**src/rtl/icetap_jtag_tap_if.sv**
```systemverilog
// Purpose: bundles the JTAG pin and strobe signals of icetap_jtag_tap.
//   slave  : the TAP controller (consumes tms/tdi/icetap_tdo, drives the rest)
//   master : the JTAG host / register block side
// Signals:
//   tms, tdi, icetap_tdo                      host -> TAP
//   tdo, tdo_oe                               TAP  -> pins
//   test_logic_reset, capture_dr, shift_dr,
//   update_dr, scan_n_ir, extest_ir           TAP  -> icetap register block
interface icetap_jtag_tap_if;
  logic tms;
  logic tdi;
  logic icetap_tdo;
  logic tdo;
  logic tdo_oe;
  logic test_logic_reset;
  logic capture_dr;
  logic shift_dr;
  logic update_dr;
  logic scan_n_ir;
  logic extest_ir;

  modport slave (
    input  tms, tdi, icetap_tdo,
    output tdo, tdo_oe, test_logic_reset, capture_dr, shift_dr, update_dr,
           scan_n_ir, extest_ir
  );

  modport master (
    output tms, tdi, icetap_tdo,
    input  tdo, tdo_oe, test_logic_reset, capture_dr, shift_dr, update_dr,
           scan_n_ir, extest_ir
  );
endinterface

```
**src/rtl/icetap_jtag_tap.sv**
```systemverilog
// Purpose: IEEE 1149.1 TAP controller with instruction register, IDCODE and
//   BYPASS data registers. Exports DR-phase strobes and IR decodes to the
//   icetap JTAG register block and muxes its serial output onto tdo.
// Ports:
//   tck     JTAG clock, all state changes on the rising edge
//   reset_  asynchronous active-low reset (power-on / TRST)
//   bus     icetap_jtag_tap_if.slave: tms/tdi/icetap_tdo in; tdo, tdo_oe,
//           test_logic_reset, capture_dr, shift_dr, update_dr, scan_n_ir,
//           extest_ir out
module icetap_jtag_tap #(
  parameter int                  IR_BITS      = 4,
  parameter logic [31:0]         IDCODE_VALUE = 32'h1001_41A3,
  parameter logic [IR_BITS-1:0]  OP_EXTEST    = 'h0,
  parameter logic [IR_BITS-1:0]  OP_SCAN_N    = 'h2,
  parameter logic [IR_BITS-1:0]  OP_IDCODE    = 'hE,
  parameter logic [IR_BITS-1:0]  OP_BYPASS    = 'hF
) (
  input  logic               tck,
  input  logic               reset_,
  icetap_jtag_tap_if.slave   bus
);

  typedef enum logic [3:0] {
    S_TLR     = 4'd0,
    S_RTI     = 4'd1,
    S_SEL_DR  = 4'd2,
    S_CAP_DR  = 4'd3,
    S_SH_DR   = 4'd4,
    S_EX1_DR  = 4'd5,
    S_PAU_DR  = 4'd6,
    S_EX2_DR  = 4'd7,
    S_UPD_DR  = 4'd8,
    S_SEL_IR  = 4'd9,
    S_CAP_IR  = 4'd10,
    S_SH_IR   = 4'd11,
    S_EX1_IR  = 4'd12,
    S_PAU_IR  = 4'd13,
    S_EX2_IR  = 4'd14,
    S_UPD_IR  = 4'd15
  } state_t;

  state_t               r_state;
  state_t               w_next;
  logic [IR_BITS-1:0]   r_ir;
  logic [IR_BITS-1:0]   r_ir_shift;
  logic [31:0]          r_idcode_sr;
  logic                 r_bypass_sr;

  logic                 w_sel_idcode;
  logic                 w_sel_scan_n;
  logic                 w_sel_extest;
  logic                 w_sel_bypass;

  // State register
  always_ff @(posedge tck or negedge reset_) begin
    if (!reset_) r_state <= S_TLR;
    else         r_state <= w_next;
  end

  // Next-state logic (1149.1 TMS graph)
  always_comb begin
    w_next = r_state;
    unique case (r_state)
      S_TLR:    w_next = bus.tms ? S_TLR    : S_RTI;
      S_RTI:    w_next = bus.tms ? S_SEL_DR : S_RTI;
      S_SEL_DR: w_next = bus.tms ? S_SEL_IR : S_CAP_DR;
      S_CAP_DR: w_next = bus.tms ? S_EX1_DR : S_SH_DR;
      S_SH_DR:  w_next = bus.tms ? S_EX1_DR : S_SH_DR;
      S_EX1_DR: w_next = bus.tms ? S_UPD_DR : S_PAU_DR;
      S_PAU_DR: w_next = bus.tms ? S_EX2_DR : S_PAU_DR;
      S_EX2_DR: w_next = bus.tms ? S_UPD_DR : S_SH_DR;
      S_UPD_DR: w_next = bus.tms ? S_SEL_DR : S_RTI;
      S_SEL_IR: w_next = bus.tms ? S_TLR    : S_CAP_IR;
      S_CAP_IR: w_next = bus.tms ? S_EX1_IR : S_SH_IR;
      S_SH_IR:  w_next = bus.tms ? S_EX1_IR : S_SH_IR;
      S_EX1_IR: w_next = bus.tms ? S_UPD_IR : S_PAU_IR;
      S_PAU_IR: w_next = bus.tms ? S_EX2_IR : S_PAU_IR;
      S_EX2_IR: w_next = bus.tms ? S_UPD_IR : S_SH_IR;
      S_UPD_IR: w_next = bus.tms ? S_SEL_DR : S_RTI;
      default:  w_next = S_TLR;
    endcase
  end

  // Instruction register: the active IR only moves on Update-IR, or is forced
  // to IDCODE on the very edge that lands in Test-Logic-Reset.
  always_ff @(posedge tck or negedge reset_) begin
    if (!reset_) begin
      r_ir       <= OP_IDCODE;
      r_ir_shift <= '0;
    end else begin
      if (w_next == S_TLR)        r_ir <= OP_IDCODE;
      else if (r_state == S_UPD_IR) r_ir <= r_ir_shift;

      if (r_state == S_CAP_IR)     r_ir_shift <= IR_BITS'(2'b01);
      else if (r_state == S_SH_IR) r_ir_shift <= {bus.tdi, r_ir_shift[IR_BITS-1:1]};
    end
  end

  // IDCODE and BYPASS data registers; Pause/Exit states simply hold.
  always_ff @(posedge tck or negedge reset_) begin
    if (!reset_) begin
      r_idcode_sr <= '0;
      r_bypass_sr <= 1'b0;
    end else if (r_state == S_CAP_DR) begin
      r_idcode_sr <= IDCODE_VALUE;
      r_bypass_sr <= 1'b0;
    end else if (r_state == S_SH_DR) begin
      r_idcode_sr <= {bus.tdi, r_idcode_sr[31:1]};
      r_bypass_sr <= bus.tdi;
    end
  end

  // IR decodes; anything not explicitly listed falls back to BYPASS.
  assign w_sel_idcode = (r_ir == OP_IDCODE);
  assign w_sel_scan_n = (r_ir == OP_SCAN_N);
  assign w_sel_extest = (r_ir == OP_EXTEST);
  assign w_sel_bypass = (r_ir == OP_BYPASS) ||
                        !(w_sel_idcode || w_sel_scan_n || w_sel_extest);

  // Outputs: pure decodes of registered state, so strobes span a full tck cycle.
  always_comb begin
    bus.test_logic_reset = (r_state == S_TLR);
    bus.capture_dr       = (r_state == S_CAP_DR);
    bus.shift_dr         = (r_state == S_SH_DR);
    bus.update_dr        = (r_state == S_UPD_DR);
    bus.scan_n_ir        = w_sel_scan_n;
    bus.extest_ir        = w_sel_extest;
    bus.tdo_oe           = (r_state == S_SH_IR) || (r_state == S_SH_DR);
    bus.tdo              = 1'b0;
    if (r_state == S_SH_IR) begin
      bus.tdo = r_ir_shift[0];
    end else if (r_state == S_SH_DR) begin
      if (w_sel_idcode)                     bus.tdo = r_idcode_sr[0];
      else if (w_sel_scan_n || w_sel_extest) bus.tdo = bus.icetap_tdo;
      else if (w_sel_bypass)                 bus.tdo = r_bypass_sr;
      else                                   bus.tdo = r_bypass_sr;
    end
  end

endmodule

```
**src/flat_wrapper.sv**
```systemverilog
// flat-port wrapper written by rule: the top's interface ports become plain ports
module icetap_jtag_tap_flat 
#(
  parameter int                  IR_BITS      = 4,
  parameter logic [31:0]         IDCODE_VALUE = 32'h1001_41A3,
  parameter logic [IR_BITS-1:0]  OP_EXTEST    = 'h0,
  parameter logic [IR_BITS-1:0]  OP_SCAN_N    = 'h2,
  parameter logic [IR_BITS-1:0]  OP_IDCODE    = 'hE,
  parameter logic [IR_BITS-1:0]  OP_BYPASS    = 'hF
)
  (tck, reset_, bus_tms, bus_tdi, bus_icetap_tdo, bus_tdo, bus_tdo_oe, bus_test_logic_reset, bus_capture_dr, bus_shift_dr, bus_update_dr, bus_scan_n_ir, bus_extest_ir);
  icetap_jtag_tap_if bus_i ();
  input  logic tck;
  input  logic reset_;
  input wire logic [$bits(bus_i.tms)-1:0] bus_tms;
  input wire logic [$bits(bus_i.tdi)-1:0] bus_tdi;
  input wire logic [$bits(bus_i.icetap_tdo)-1:0] bus_icetap_tdo;
  output wire logic [$bits(bus_i.tdo)-1:0] bus_tdo;
  output wire logic [$bits(bus_i.tdo_oe)-1:0] bus_tdo_oe;
  output wire logic [$bits(bus_i.test_logic_reset)-1:0] bus_test_logic_reset;
  output wire logic [$bits(bus_i.capture_dr)-1:0] bus_capture_dr;
  output wire logic [$bits(bus_i.shift_dr)-1:0] bus_shift_dr;
  output wire logic [$bits(bus_i.update_dr)-1:0] bus_update_dr;
  output wire logic [$bits(bus_i.scan_n_ir)-1:0] bus_scan_n_ir;
  output wire logic [$bits(bus_i.extest_ir)-1:0] bus_extest_ir;
  assign bus_i.tms = bus_tms;
  assign bus_i.tdi = bus_tdi;
  assign bus_i.icetap_tdo = bus_icetap_tdo;
  assign bus_tdo = bus_i.tdo;
  assign bus_tdo_oe = bus_i.tdo_oe;
  assign bus_test_logic_reset = bus_i.test_logic_reset;
  assign bus_capture_dr = bus_i.capture_dr;
  assign bus_shift_dr = bus_i.shift_dr;
  assign bus_update_dr = bus_i.update_dr;
  assign bus_scan_n_ir = bus_i.scan_n_ir;
  assign bus_extest_ir = bus_i.extest_ir;
  icetap_jtag_tap #(.IR_BITS(IR_BITS), .IDCODE_VALUE(IDCODE_VALUE), .OP_EXTEST(OP_EXTEST), .OP_SCAN_N(OP_SCAN_N), .OP_IDCODE(OP_IDCODE), .OP_BYPASS(OP_BYPASS)) u_core (.tck(tck), .reset_(reset_), .bus(bus_i));
endmodule
```
**config.mk**
```make
export PLATFORM = asap7
export DESIGN_NAME = icetap_jtag_tap_flat
export DESIGN_NICKNAME = d
export VERILOG_FILES = /design/src/rtl/icetap_jtag_tap_if.sv /design/src/rtl/icetap_jtag_tap.sv /design/src/flat_wrapper.sv
export SDC_FILE = /design/constraint.sdc
export NUM_CORES = 1
export LEC_CHECK = 0
export ABC_AREA = 1
export BUFFER_PORTS_ARGS = -buffer_cell BUFx4_ASAP7_75t_R
export CORE_MARGIN = 1.5
export CORE_UTILIZATION = 45
export CORNER = TC
export CTS_BUF_LIST = BUFx16f_ASAP7_75t_R
export DETAILED_ROUTE_END_ITERATION = 16
export GPL_TIMING_DRIVEN = 0
export RECOVER_POWER = 100
export SLEW_MARGIN = 15
export SYNTH_ARGS = -nofsm -noshare
export SYNTH_HDL_FRONTEND = slang
export SYNTH_SLANG_ARGS = --single-unit
```
**constraint.sdc**
```tcl
# times in ps, capacitances in fF
create_clock -name tck -period 270 [get_ports tck]
set_input_delay 67.5 -clock tck [delete_from_list [all_inputs] [get_ports tck]]
set_output_delay 67.5 -clock tck [all_outputs]
set_load 2 [all_outputs]
```
Yosys cells after proc, flatten, opt, wreduce, memory -nomap -nowiden
Cells that the tools add are included.
{"block": "totals", "reg_bits": 45, "input_bits": 5, "wordCells": 58}
{"block": "classes", "n_eq_ne": 17, "n_mux": 25, "reduce_logical": 11}
{"op": "32-bit two-way mux", "count": 2}
{"op": "4-bit case mux with 12 select lines", "count": 1}
{"op": "4-bit == test, second input constant", "count": 9}
{"op": "4-bit two-way mux", "count": 8}
{"op": "4-bit by 3-bit == test with 1-bit output, second input constant", "count": 4}
{"op": "4-bit by 2-bit == test with 1-bit output, second input constant", "count": 3}
{"op": "4-bit zero test", "count": 3}
{"op": "1-bit two-way mux", "count": 9}
{"op": "2-bit two-way mux", "count": 3}
{"op": "3-bit two-way mux", "count": 2}
{"op": "2-bit nonzero test", "count": 3}
{"op": "4-bit by 1-bit == test with 1-bit output, second input constant", "count": 1}
{"op": "2-bit OR reduction", "count": 2}
{"op": "3-bit OR reduction", "count": 1}
{"op": "1-bit logical OR", "count": 2}

Depth between registers and ports, before layout
Gate-level depths: netlist of run 1.
{"block": "logic_depth", "depth_word": 6, "mapped_depth": 10}

Least setup slack after synthesis of run 1
No wires, ideal clock.
{"block": "synth_path", "kind": "flip-flop to output port", "from": "register u_core.r_state[3]", "to": "output port bus_tdo", "arrival_time_ps": 183.4, "path_slack_ps": 19.1, "stages_incl_launch_ff": 7, "path_buffers": 1, "cell_sequence": "DFFASRHQNx1 -> BUFx6f -> INVx4 -> NOR2x2 -> NAND2x2 -> AO21x1 -> OAI22x1"}
{"block": "synth_via", "elab_chain_len": 3}
{"element": "from (decl)", "line_no": "icetap_jtag_tap.sv:42", "rtl": "state_t r_state;"}
{"element": "from (signal assigned)", "line_no": "icetap_jtag_tap.sv:57", "rtl": "else r_state <= w_next;"}
{"element": "4-bit by 3-bit == test with 1-bit output", "line_no": "icetap_jtag_tap.sv:132", "rtl": "end else if (r_state == S_SH_DR) begin"}
{"element": "1-bit two-way mux", "line_no": "icetap_jtag_tap.sv:132"}
{"element": "1-bit two-way mux (*)", "line_no": "icetap_jtag_tap.sv:130", "rtl": "if (r_state == S_SH_IR) begin"}
{"element": "to (decl)", "line_no": "flat_wrapper.sv:18", "rtl": "output wire logic [$bits(bus_i.tdo)-1:0] bus_tdo;"}
Mark *: on every way between the ends. The rest lies on a longest branch, timed or not.

Final worst setup path of run 1
{"block": "layout_path", "from": "register u_core.r_state[0]", "to": "output port bus_tdo"}
The elaborated chain is that of the path after synthesis.

==> impl_results.rst, run 1 <==
.. list-table::
   :header-rows: 1

   * - Metric
     - Value
   * - Seq/Total Area, Yosys
     - 48.09%
   * - Dpl cell area
     - 39.56 sq um
   * - Post-synthesis share of cell area spent on xor and xnor gates
     - 0%
   * - Placed Cells incl. Taps
     - 362
   * - Initial DRT Pass Iterations
     - 3
   * - Count of final setup violators
     - 5
   * - TNS Setup
     - -67.64 ps
   * - Placed wire-length estimate
     - 423.1 um
   * - Maximum frequency from static timing analysis
     - 3453 MHz
   * - I/O Pins
     - 13
   * - Routed Antenna Nets
     - 0
   * - Critical path start-end classification
     - reg2out
   * - Slowest-stage cell, CP
     - DFFASRHQNx1_ASAP7_75t_R
   * - Slowest cell delay on critical path
     - 58 ps
   * - Hold Fails Final Rpt
     - 0
   * - Net count of the finished layout
     - 338
   * - Post-synth cell types
     - 29
   * - CTS H-tree lvls
     - 2
   * - Number of maximum-capacitance violations
     - 0
   * - Total DRC errors in the routed layout
     - 0
   * - Minimum setup slack after placement
     - -24.72 ps
   * - Clock transition at the register clock pins on the worst setup and hold paths after CTS
     - 11 ps
   * - GRT Total Usage
     - 5.841%
   * - TritonCTS clock tree
     - done
   * - Required time of the critical path
     - 203 ps
   * - Total gr overflow
     - 0
   * - Total number of vias
     - 2,351
   * - Crit-path leading delay family
     - flip-flops
   * - Worst-case clock buffer depth
     - 2
   * - Worst Path Buf+Inv
     - 2
   * - Post-DR wirelength/cell
     - 1.577 um
   * - Core Area
     - 75.58 sq um
   * - Clock insertion delay at the later pin of the skew report
     - 41 ps
   * - Clock net sink count
     - 44
   * - Worst-path cell chain
     - BUFx6f > AND2x4 > NAND2x2 > AO21x1 > OAI22x1 > BUFx4f
   * - Max-slew violation count
     - 0
   * - First-pass GRT wire length
     - 1040 um
   * - First-iteration detailed-routing DRC count
     - 85
   * - Arrival time reported for the critical path endpoint
     - 222 ps
   * - Post-synthesis cell area
     - 34.69 sq um
   * - Share of the synthesized area in compound gates (AO/OA/AOI/OAI)
     - 22.40%
   * - Number of storage elements in the synthesis netlist
     - 44
   * - Final clock period utilization by the worst path
     - 107.2%
   * - Overall die height
     - 11.78 um
   * - Minimum setup slack in the final design
     - -19.57 ps
   * - Fraction of layout instances using a drive strength above 1
     - 27.93%
   * - Cells after Synth
     - 244
   * - Fin crit period
     - 289.6 ps
   * - Mean cell area of the mapped netlist
     - 0.1422 sq um
   * - Post-Route Skew
     - 2.972 ps
   * - Vias in the first global route
     - 2,164
   * - Static leakage
     - 33.86 nW
   * - Number of diodes
     - 0
   * - Class of the tightest hold or removal check
     - in2reg
   * - Main combinational cell family by area after synthesis
     - compound AO/OA/AOI/OAI gates
   * - Worst-case vdd ir drop
     - 0.007131 V
   * - Post-synthesis share of cell area spent on full adders, half adders and majority gates
     - 0%
   * - Root buffer cell
     - BUFx16f_ASAP7_75t_R
   * - Die Footprint
     - 138.7 sq um
   * - Post-synthesis simple-gate area fraction
     - 18.24%
   * - Critical Path Start Type
     - register
   * - Synth-to-layout area growth
     - 29.26%
   * - Largest net degree at the start of global routing
     - 45
   * - Final hold slack
     - 61.29 ps
   * - Clock buffer count from CTS
     - 5
   * - Final GP Congestion
     - 0.5220
   * - Drt via density
     - 5.922
   * - Starting density of the core
     - 45.89%
   * - Run status
     - finished with violations
   * - Site Rows
     - 32
   * - Number of warnings reported in the yosys synthesis log
     - 1
   * - Slew @ Worst Pin
     - 199.9 ps
   * - PD cells
     - 26,090 nW/um^2
   * - RSZ-0062 raised after global routing
     - yes
   * - Total wire length after detailed routing
     - 626 um
   * - Worst max-slew margin expressed relative to the limit
     - 37.52%
   * - Nature of the critical path endpoint
     - output port
   * - Post-route design area
     - 44.83 sq um
   * - Crit-path max FO
     - 4
   * - Failing checks
     - setup timing
   * - Input/output buffers
     - 11
   * - Die width
     - 11.78 um
   * - Number of non-filler instances in the completed layout
     - 397
==> area by class of cell <==
cell class,instances,area [sq um]
Timing Repair Buffer,39,3.951
Clock inverter,2,0.1458
Multi-Input combinational cell,132,14.68
Tap cell,64,1.866
Tie cell,44,1.925
Fill cell,436,30.75
Inverter,56,2.726
Buffer,11,1.254
Clock buffer,5,1.604
Sequential cell,44,16.68
==> repair_timing <==
item	in CTS	in global routing
gates resized for setup	18	10
setup buffers	12	17
pin swaps	6	13
setup endpoints to repair	21	12
hold buffers	0	0
==> cell usage after synthesis (all sizes together) <==
cell type / n / share of area (%)
NAND3: 3 / 1.8
AND3: 3 / 0.76
AND4: 1 / 0.29
NOR2: 21 / 6.0
NAND2: 25 / 7.0
AO21: 22 / 5.5
OAI22: 1 / 0.42
OA22: 1 / 0.42
AOI211: 2 / 1.0
NOR3: 1 / 0.46
OA21: 1 / 0.29
TIEHI: 1 / 0.13
OAI21: 9 / 3.0
AO32: 27 / 9.1
INV: 56 / 7.6
DFFASRHQN: 44 / 48
BUF: 11 / 3.5
AOI21: 6 / 2.0
AND2: 8 / 2.0
AOI221: 1 / 0.59
==> cell usage in the layout (no fill, tap or decap), drive strengths merged, types with 6 or more instances in the layout <==
master / synthesis / final
INV: 56 / 58
BUF: 11 / 55
DFFASRHQN: 44 / 44
TIEHI: 1 / 44
AO32: 27 / 27
NAND2: 25 / 25
AO21: 22 / 22
NOR2: 21 / 21
OAI21: 9 / 9
AND2: 8 / 8
AOI21: 6 / 6
==> kinds of logic after synthesis <==
logic type | count (synthesis)
AND/OR/NAND/NOR | 62
other | 1
AO/OA/AOI/OAI | 70
flip-flops | 44
buffers and inverters | 67
==> power breakdown <==
part	internal (mW)	switching [mW]	leakage (nW)
combinational	0.301	0.374	24.1
sequential	0.261	0.0261	7.02
clock	0.131	0.0762	2.71
==> routing by layer <==
metal	GRT usage, %	wire, um	share of wire (%)	up-vias
M7	0	0	0	-
M2	14.48	275	44	1317
M4	1.251	37	5.9	6
M1	-	-	-	934
M6	0	0	0	0
M3	11.06	301	48	94
M5	1.829	12	1.9	0
==> per-stage QoR <==
step                      util (%)  total power, mW
after floorplan                  -           0.7574
after global placement       52.33           0.8327
after detailed placement     52.33           0.8358
after CTS                    57.02            1.115
after global routing         59.32            1.213
final                        59.32            1.170
==> flip-flops by register name, summed over array words and instances (netlist names) <==
signal / flops
u_core.r_idcode_sr: 32
u_core.r_state: 4
u_core.r_ir: 4
u_core.r_ir_shift: 4
==> tightest hold or removal path, stage by stage <==
cell and delay, ps:
BUFx3_ASAP7_75t_R 21, OAI21x1_ASAP7_75t_R 13, NAND3x2_ASAP7_75t_R 12
==> path summary, 6_finish.rpt <==
path / start / to / slack [ps] / cells past startpoint
worst max register to register: u_core.r_state[2]$_DFF_PN0_ / u_core.r_state[0]$_DFF_PN0_ / 0.01 / 9
min in group asynchronous: reset_ / u_core.r_idcode_sr[24]$_DFFE_PN0P_ / 63 / 1
worst min-delay path: bus_tms / u_core.r_state[2]$_DFF_PN0_ / 61 / 3
worst max-delay path: u_core.r_state[0]$_DFF_PN0_ / bus_tdo / -20 / 6
worst min register to register: u_core.r_idcode_sr[17]$_DFFE_PN0P_ / u_core.r_idcode_sr[17]$_DFFE_PN0P_ / 67 / 2
max in group asynchronous: reset_ / u_core.r_ir[2]$_DFFE_PN1P_ / 118 / 1
Note: power is estimated with default switching activity, not from simulation.
==> run 2: changes to the inputs <==
ABC_AREA = not set   (was 1)
CORE_ASPECT_RATIO = 0.5   (was not set)
SETUP_SLACK_MARGIN = 10.0   (was not set)
==> impl_results.rst, run 2 <==
.. list-table::
   :header-rows: 1

   * - Metric
     - Value
   * - Post-synthesis share of cell area spent on full adders, half adders and majority gates
     - 0%
   * - I/O Pins
     - 13
   * - First-pass GRT wire length
     - 986 um
   * - Commonest cells in the synthesized netlist
     - 45 x NAND2x1_ASAP7_75t_R, 44 x DFFASRHQNx1_ASAP7_75t_R, 21 x AO21x1_ASAP7_75t_R
   * - Critical path start-end classification
     - reg2out
   * - RSZ-0062 raised after global routing
     - yes
   * - Vias in the first global route
     - 1,998
   * - Number of non-filler instances in the completed layout
     - 337
   * - Root buffer cell
     - BUFx16f_ASAP7_75t_R
   * - CTS H-tree lvls
     - 2
   * - PD cells
     - 28,300 nW/um^2
   * - Final Total Pwr
     - 1.174 mW
   * - Area share of the largest cell type after synthesis
     - 50.84%
   * - Net count of the finished layout
     - 300
   * - Cell accounting for the most synthesized area
     - DFFASRHQNx1_ASAP7_75t_R
   * - Worst-case clock buffer depth
     - 2
   * - Clock net sink count
     - 44
   * - Post-synth cell types
     - 34
   * - TritonCTS clock tree
     - done
   * - Origin of the critical flop-to-flop path
     - u_core.r_state[3]$_DFF_PN0_
   * - Origin of the worst setup path
     - u_core.r_ir[2]$_DFFE_PN1P_
   * - Placed wire-length estimate
     - 388.8 um
   * - Storage element area
     - 16.68 sq um
   * - Class of the tightest hold or removal check
     - reg2reg
   * - Input/output buffers
     - 11
   * - Fraction of registers with async set or reset after synthesis
     - 100.0%
   * - Seq/Total Area, Yosys
     - 50.84%
   * - Hold path startpoint
     - u_core.r_idcode_sr[30]$_DFFE_PN0P_
   * - GRT Total Usage
     - 5.698%
   * - Total number of vias
     - 2,191
   * - Area of combinational cells with multiple inputs
     - 13.56 sq um
   * - Leading cell types in the layout, fill and taps excluded
     - 44 x DFFASRHQNx1_ASAP7_75t_R, 44 x TIEHIx1_ASAP7_75t_R, 42 x NAND2x1_ASAP7_75t_R, 21 x AO21x1_ASAP7_75t_R, 20 x OA211x2_ASAP7_75t_R
   * - Clock insertion delay at the later pin of the skew report
     - 41 ps
   * - Starting density of the core
     - 48.05%
   * - Maximum frequency from static timing analysis
     - 3256 MHz
   * - Placed Cells incl. Taps
     - 309
   * - Initial DRT Pass Iterations
     - 3
   * - Routed Antenna Nets
     - 0
   * - Post-synthesis share of cell area spent on xor and xnor gates
     - 0.9778%
   * - Post-DR wirelength/cell
     - 1.772 um
   * - Share of the core filled with cells
     - 60.75%
   * - Required time of the critical path
     - 203 ps
   * - Share of the synthesized area in compound gates (AO/OA/AOI/OAI)
     - 20.27%
   * - Most instantiated flip-flop cell in the synthesis netlist
     - DFFASRHQNx1_ASAP7_75t_R
   * - Core Area
     - 68.28 sq um
   * - Static leakage
     - 32.24 nW
   * - Count of final setup violators
     - 6
   * - Total DRC errors in the routed layout
     - 0
   * - Library cell with the highest instance count after synthesis
     - NAND2x1_ASAP7_75t_R
   * - Crit-path max FO
     - 5
   * - Minimum setup slack in the final design
     - -37.14 ps
   * - Fin crit period
     - 307.1 ps
   * - Number of storage elements in the synthesis netlist
     - 44
   * - Slew @ Worst Pin
     - 208.6 ps
   * - Final clock period utilization by the worst path
     - 113.8%
   * - Nature of the critical path endpoint
     - output port
   * - Post-Route Skew
     - 2.700 ps
   * - Number of maximum-capacitance violations
     - 0
   * - Leading post-synthesis cells by cell area
     - DFFASRHQNx1_ASAP7_75t_R 51%, NAND2x1_ASAP7_75t_R 12%, OA211x2_ASAP7_75t_R 7.1%
   * - Fraction of layout instances using a drive strength above 1
     - 31.19%
   * - Number of warnings reported in the yosys synthesis log
     - 1
   * - Register ranked first by flip-flop count
     - u_core.r_idcode_sr
   * - Max-slew violation count
     - 0
   * - Post-route design area
     - 41.48 sq um
   * - Overall die height
     - 9.037 um
   * - Arrival time reported for the critical path endpoint
     - 240 ps
   * - Mean cell area of the mapped netlist
     - 0.1540 sq um
   * - Total wire length after detailed routing
     - 597 um
   * - Post-synthesis simple-gate area fraction
     - 19.38%
   * - Site Rows
     - 21
   * - Dpl cell area
     - 37.09 sq um
   * - Final GP Congestion
     - 0.4989
   * - Main combinational cell family by area after synthesis
     - compound AO/OA/AOI/OAI gates
   * - Drt via density
     - 6.501
   * - Critical Path Start Type
     - register
   * - Run status
     - finished with violations
   * - Post-synthesis cell area
     - 32.81 sq um
   * - Failing checks
     - setup timing
   * - Total gr overflow
     - 0
   * - Worst-case vdd ir drop
     - 0.009541 V
   * - Worst max-slew margin expressed relative to the limit
     - 34.81%
   * - Clock transition at the register clock pins on the worst setup and hold paths after CTS
     - 11 ps
   * - Number of flip-flops in the largest register
     - 32
   * - Cells after Synth
     - 213
   * - Clock buffer count from CTS
     - 5
   * - Synth-to-layout area growth
     - 26.44%
   * - Die width
     - 15.07 um
   * - Largest net degree at the start of global routing
     - 45
   * - Number of diodes
     - 0
   * - Filler Cells Inserted
     - 388
   * - Hold Fails Final Rpt
     - 0
   * - CTS Hold Buffers Added
     - 0
   * - Die Footprint
     - 136.2 sq um
   * - First-iteration detailed-routing DRC count
     - 58
[run 2: power by group]
group          internal, mW  leakage (nW)  switching, mW
clock network         0.131          2.71         0.0762
registers             0.330          7.76         0.0733
logic                 0.304          21.8          0.259
[run 2: layout make-up]
cell class	count	share of cell area, %
timing repair buffer	34	8.787
clock buffer	5	3.866
tie	44	4.640
buffer	12	3.691
multi-input combinational	132	32.69
clock inverter	2	0.3515
tap	42	2.953
inverter	22	2.812
sequential	44	40.21
[run 2: cells by family after synthesis]
kind of cell    after synthesis
simple gates                 71
compound gates               59
flops                        44
buf+inv                      36
xor+xnor                      2
other cells                   1
[run 2: per-stage QoR]
step / hold slack, ps / setup slack [ps] / setup TNS, ps
after floorplan: 40.83 / -14.92 / -26.71
after global placement: 57.88 / -49.48 / -160.3
after detailed placement: 58.38 / -51.57 / -164.6
after CTS: 48.86 / -50.27 / -236.0
after global routing: 60.59 / -44.18 / -215.9
final: 58.33 / -37.14 / -177.5
[run 2: what timing repair did]
item                       CTS  global route
setup buffers               12            11
setup endpoints to repair    6            36
pin swaps                    6             6
gates resized for setup     16            17
[run 2: critical path: stages, from the launching register on]
cell	delay, ps
DFFASRHQNx1_ASAP7_75t_R	71
OR2x2_ASAP7_75t_R	34
OR4x1_ASAP7_75t_R	45
NAND2x2_ASAP7_75t_R	17
OAI21x1_ASAP7_75t_R	11
BUFx4f_ASAP7_75t_R	20
[run 2: worst paths after layout]
path	endpoint	slack (ps)	cells past startpoint
worst max-delay path	bus_tdo	-37	5
worst min-delay path	u_core.r_idcode_sr[29]$_DFFE_PN0P_	58	1
worst max register to register	u_core.r_idcode_sr[31]$_DFFE_PN0P_	14	8
worst min register to register	u_core.r_idcode_sr[29]$_DFFE_PN0P_	58	1
max in group asynchronous	u_core.r_ir[2]$_DFFE_PN1P_	113	1
min in group asynchronous	u_core.r_idcode_sr[7]$_DFFE_PN0P_	63	1
[run 2: per-layer routing]
layer | up-vias | routed length, um | global-route usage, %
M7 | - | 0 | 0
M6 | 0 | 0 | 0
M1 | 840 | - | -
M5 | 0 | 10 | 1.403
M3 | 89 | 276 | 10.65
M2 | 1247 | 264 | 13.39
M4 | 15 | 45 | 2.427
==> run 3: changes to the inputs <==
SKIP_LAST_GASP = 1   (was not set)
==> impl_results.rst, run 3 (same netlist as run 2, synthesis figures left out) <==
.. list-table::
   :header-rows: 1

   * - Metric
     - Value
   * - Failing checks
     - setup timing
   * - Placed Cells incl. Taps
     - 309
   * - Area of combinational cells with multiple inputs
     - 13.56 sq um
   * - Storage element area
     - 16.68 sq um
   * - Fin crit period
     - 307.1 ps
   * - Total DRC errors in the routed layout
     - 0
   * - Slew @ Worst Pin
     - 208.5 ps
   * - Worst-case clock buffer depth
     - 2
   * - First-iteration detailed-routing DRC count
     - 59
   * - Total number of vias
     - 2,187
   * - Routed Antenna Nets
     - 0
   * - CTS H-tree lvls
     - 2
   * - Run status
     - finished with violations
   * - Arrival time reported for the critical path endpoint
     - 240 ps
   * - Worst-case register-to-register setup slack
     - 15 ps
   * - Number of diodes
     - 0
   * - Final GP Congestion
     - 0.4989
   * - Class of the tightest hold or removal check
     - reg2reg
   * - Share of the core filled with cells
     - 60.60%
   * - Dpl cell area
     - 37.09 sq um
   * - TritonCTS clock tree
     - done
   * - Max-slew violation count
     - 0
   * - Clock transition at the register clock pins on the worst setup and hold paths after CTS
     - 11 ps
   * - Reg2reg end
     - u_core.r_idcode_sr[31]$_DFFE_PN0P_
   * - Minimum setup slack in the final design
     - -37.14 ps
   * - Input/output buffers
     - 11
   * - Post-DR wirelength/cell
     - 1.769 um
   * - Filler Cells Inserted
     - 388
   * - Vias in the first global route
     - 1,998
   * - Total gr overflow
     - 0
   * - CP Capture Point
     - bus_tdo
   * - Die Footprint
     - 136.2 sq um
   * - Register ranked first by flip-flop count
     - u_core.r_idcode_sr
   * - I/O Pins
     - 13
   * - Critical Path Start Type
     - register
   * - Total wire length after detailed routing
     - 596 um
   * - Nature of the critical path endpoint
     - output port
   * - Initial DRT Pass Iterations
     - 3
   * - Maximum frequency from static timing analysis
     - 3256 MHz
   * - Count of final setup violators
     - 6
   * - Post-route design area
     - 41.38 sq um
   * - Die width
     - 15.07 um
   * - Required time of the critical path
     - 203 ps
   * - Clock insertion delay at the later pin of the skew report
     - 41 ps
   * - Worst-case reg-to-reg path depth
     - 8
   * - Number of non-filler instances in the completed layout
     - 337
   * - Critical path start-end classification
     - reg2out
   * - Fraction of layout instances using a drive strength above 1
     - 31.19%
   * - First-pass GRT wire length
     - 986 um
   * - PD cells
     - 28,300 nW/um^2
   * - Core Area
     - 68.28 sq um
   * - RSZ-0062 raised after global routing
     - yes
   * - Root buffer cell
     - BUFx16f_ASAP7_75t_R
   * - Net count of the finished layout
     - 300
   * - Clock net sink count
     - 44
   * - Post-Route Skew
     - 2.676 ps
   * - Site Rows
     - 21
   * - Final clock period utilization by the worst path
     - 113.8%
   * - GRT Total Usage
     - 5.698%
   * - Origin of the worst setup path
     - u_core.r_ir[2]$_DFFE_PN1P_
   * - Largest net degree at the start of global routing
     - 45
   * - Static leakage
     - 31.98 nW
   * - Number of maximum-capacitance violations
     - 0
   * - Clock buffer count from CTS
     - 5
   * - Number of flip-flops in the largest register
     - 32
   * - Synth-to-layout area growth
     - 26.13%
   * - Starting density of the core
     - 48.05%
   * - Origin of the critical flop-to-flop path
     - u_core.r_state[3]$_DFF_PN0_
   * - Drt via density
     - 6.490
   * - Crit-path max FO
     - 5
   * - Overall die height
     - 9.037 um
   * - Hold Fails Final Rpt
     - 0
   * - Final Total Pwr
     - 1.171 mW
   * - Worst max-slew margin expressed relative to the limit
     - 34.85%
   * - Leading cell types in the layout, fill and taps excluded
     - 44 x DFFASRHQNx1_ASAP7_75t_R, 44 x TIEHIx1_ASAP7_75t_R, 42 x NAND2x1_ASAP7_75t_R, 21 x AO21x1_ASAP7_75t_R
   * - Placed wire-length estimate
     - 388.8 um
   * - Worst-case vdd ir drop
     - 0.009517 V
run 3: through the flow:
stage / TNS (ps) / hold slack, ps / worst slack (ps)
2_1_floorplan: -26.71 / 40.83 / -14.92
3_3_place_gp: -160.3 / 57.88 / -49.48
3_5_place_dp: -164.6 / 58.38 / -51.57
4_1_cts: -236.0 / 48.86 / -50.27
5_1_grt: -215.9 / 60.72 / -44.18
6_report: -177.5 / 58.44 / -37.14
run 3: routing by layer:
layer	share of wire [%]	wire length (um)	GRT usage [%]
M2	44	263	13.39
M3	46	276	10.65
M4	7.7	46	2.427
M5	1.7	10	1.403
M6	0	0	0
M7	0	0	0
run 3: layout make-up:
class | count | share of cell area, %
inverters | 22 | 2.819
repair buffers | 34 | 8.633
plain buffers | 12 | 3.629
well taps | 42 | 2.960
clock inverters | 2 | 0.3524
clock buffers | 5 | 3.876
flip-flops and latches | 44 | 40.31
tie cells | 44 | 4.651
multi-input cells | 132 | 32.77
run 3: how the worst min path moves through the flow:
stage,depth (start not counted),to,from
floorplan,0,u_core.r_ir[1]$_DFFE_PN1P_,reset_
global placement,1,u_core.r_idcode_sr[29]$_DFFE_PN0P_,u_core.r_idcode_sr[30]$_DFFE_PN0P_
detailed placement,1,u_core.r_idcode_sr[29]$_DFFE_PN0P_,u_core.r_idcode_sr[30]$_DFFE_PN0P_
CTS,1,u_core.r_idcode_sr[7]$_DFFE_PN0P_,reset_
global route,1,u_core.r_idcode_sr[29]$_DFFE_PN0P_,u_core.r_idcode_sr[30]$_DFFE_PN0P_
finish,1,u_core.r_idcode_sr[29]$_DFFE_PN0P_,u_core.r_idcode_sr[30]$_DFFE_PN0P_
run 3: report_power, final:
group          leakage, nW  internal [mW]  switching (mW)  total [mW]
sequential            7.76          0.330          0.0732       0.403
clock                 2.71          0.131          0.0761       0.207
combinational         21.5          0.302           0.258       0.561
run 3: what timing repair did:
action                                  4_1_cts  5_1_grt
endpoints found under the setup margin        6       36
setup buffers                                12       11
endpoints found under the hold margin         0        0
pin swaps                                     6        6
hold buffers                                  0        0
gates resized for setup                      12       17
run 3: critical path, stage by stage (launching register included):
cell	delay, ps
DFFASRHQNx1_ASAP7_75t_R	71
OR2x2_ASAP7_75t_R	34
OR4x1_ASAP7_75t_R	45
NAND2x2_ASAP7_75t_R	17
OAI21x1_ASAP7_75t_R	11
BUFx4f_ASAP7_75t_R	20
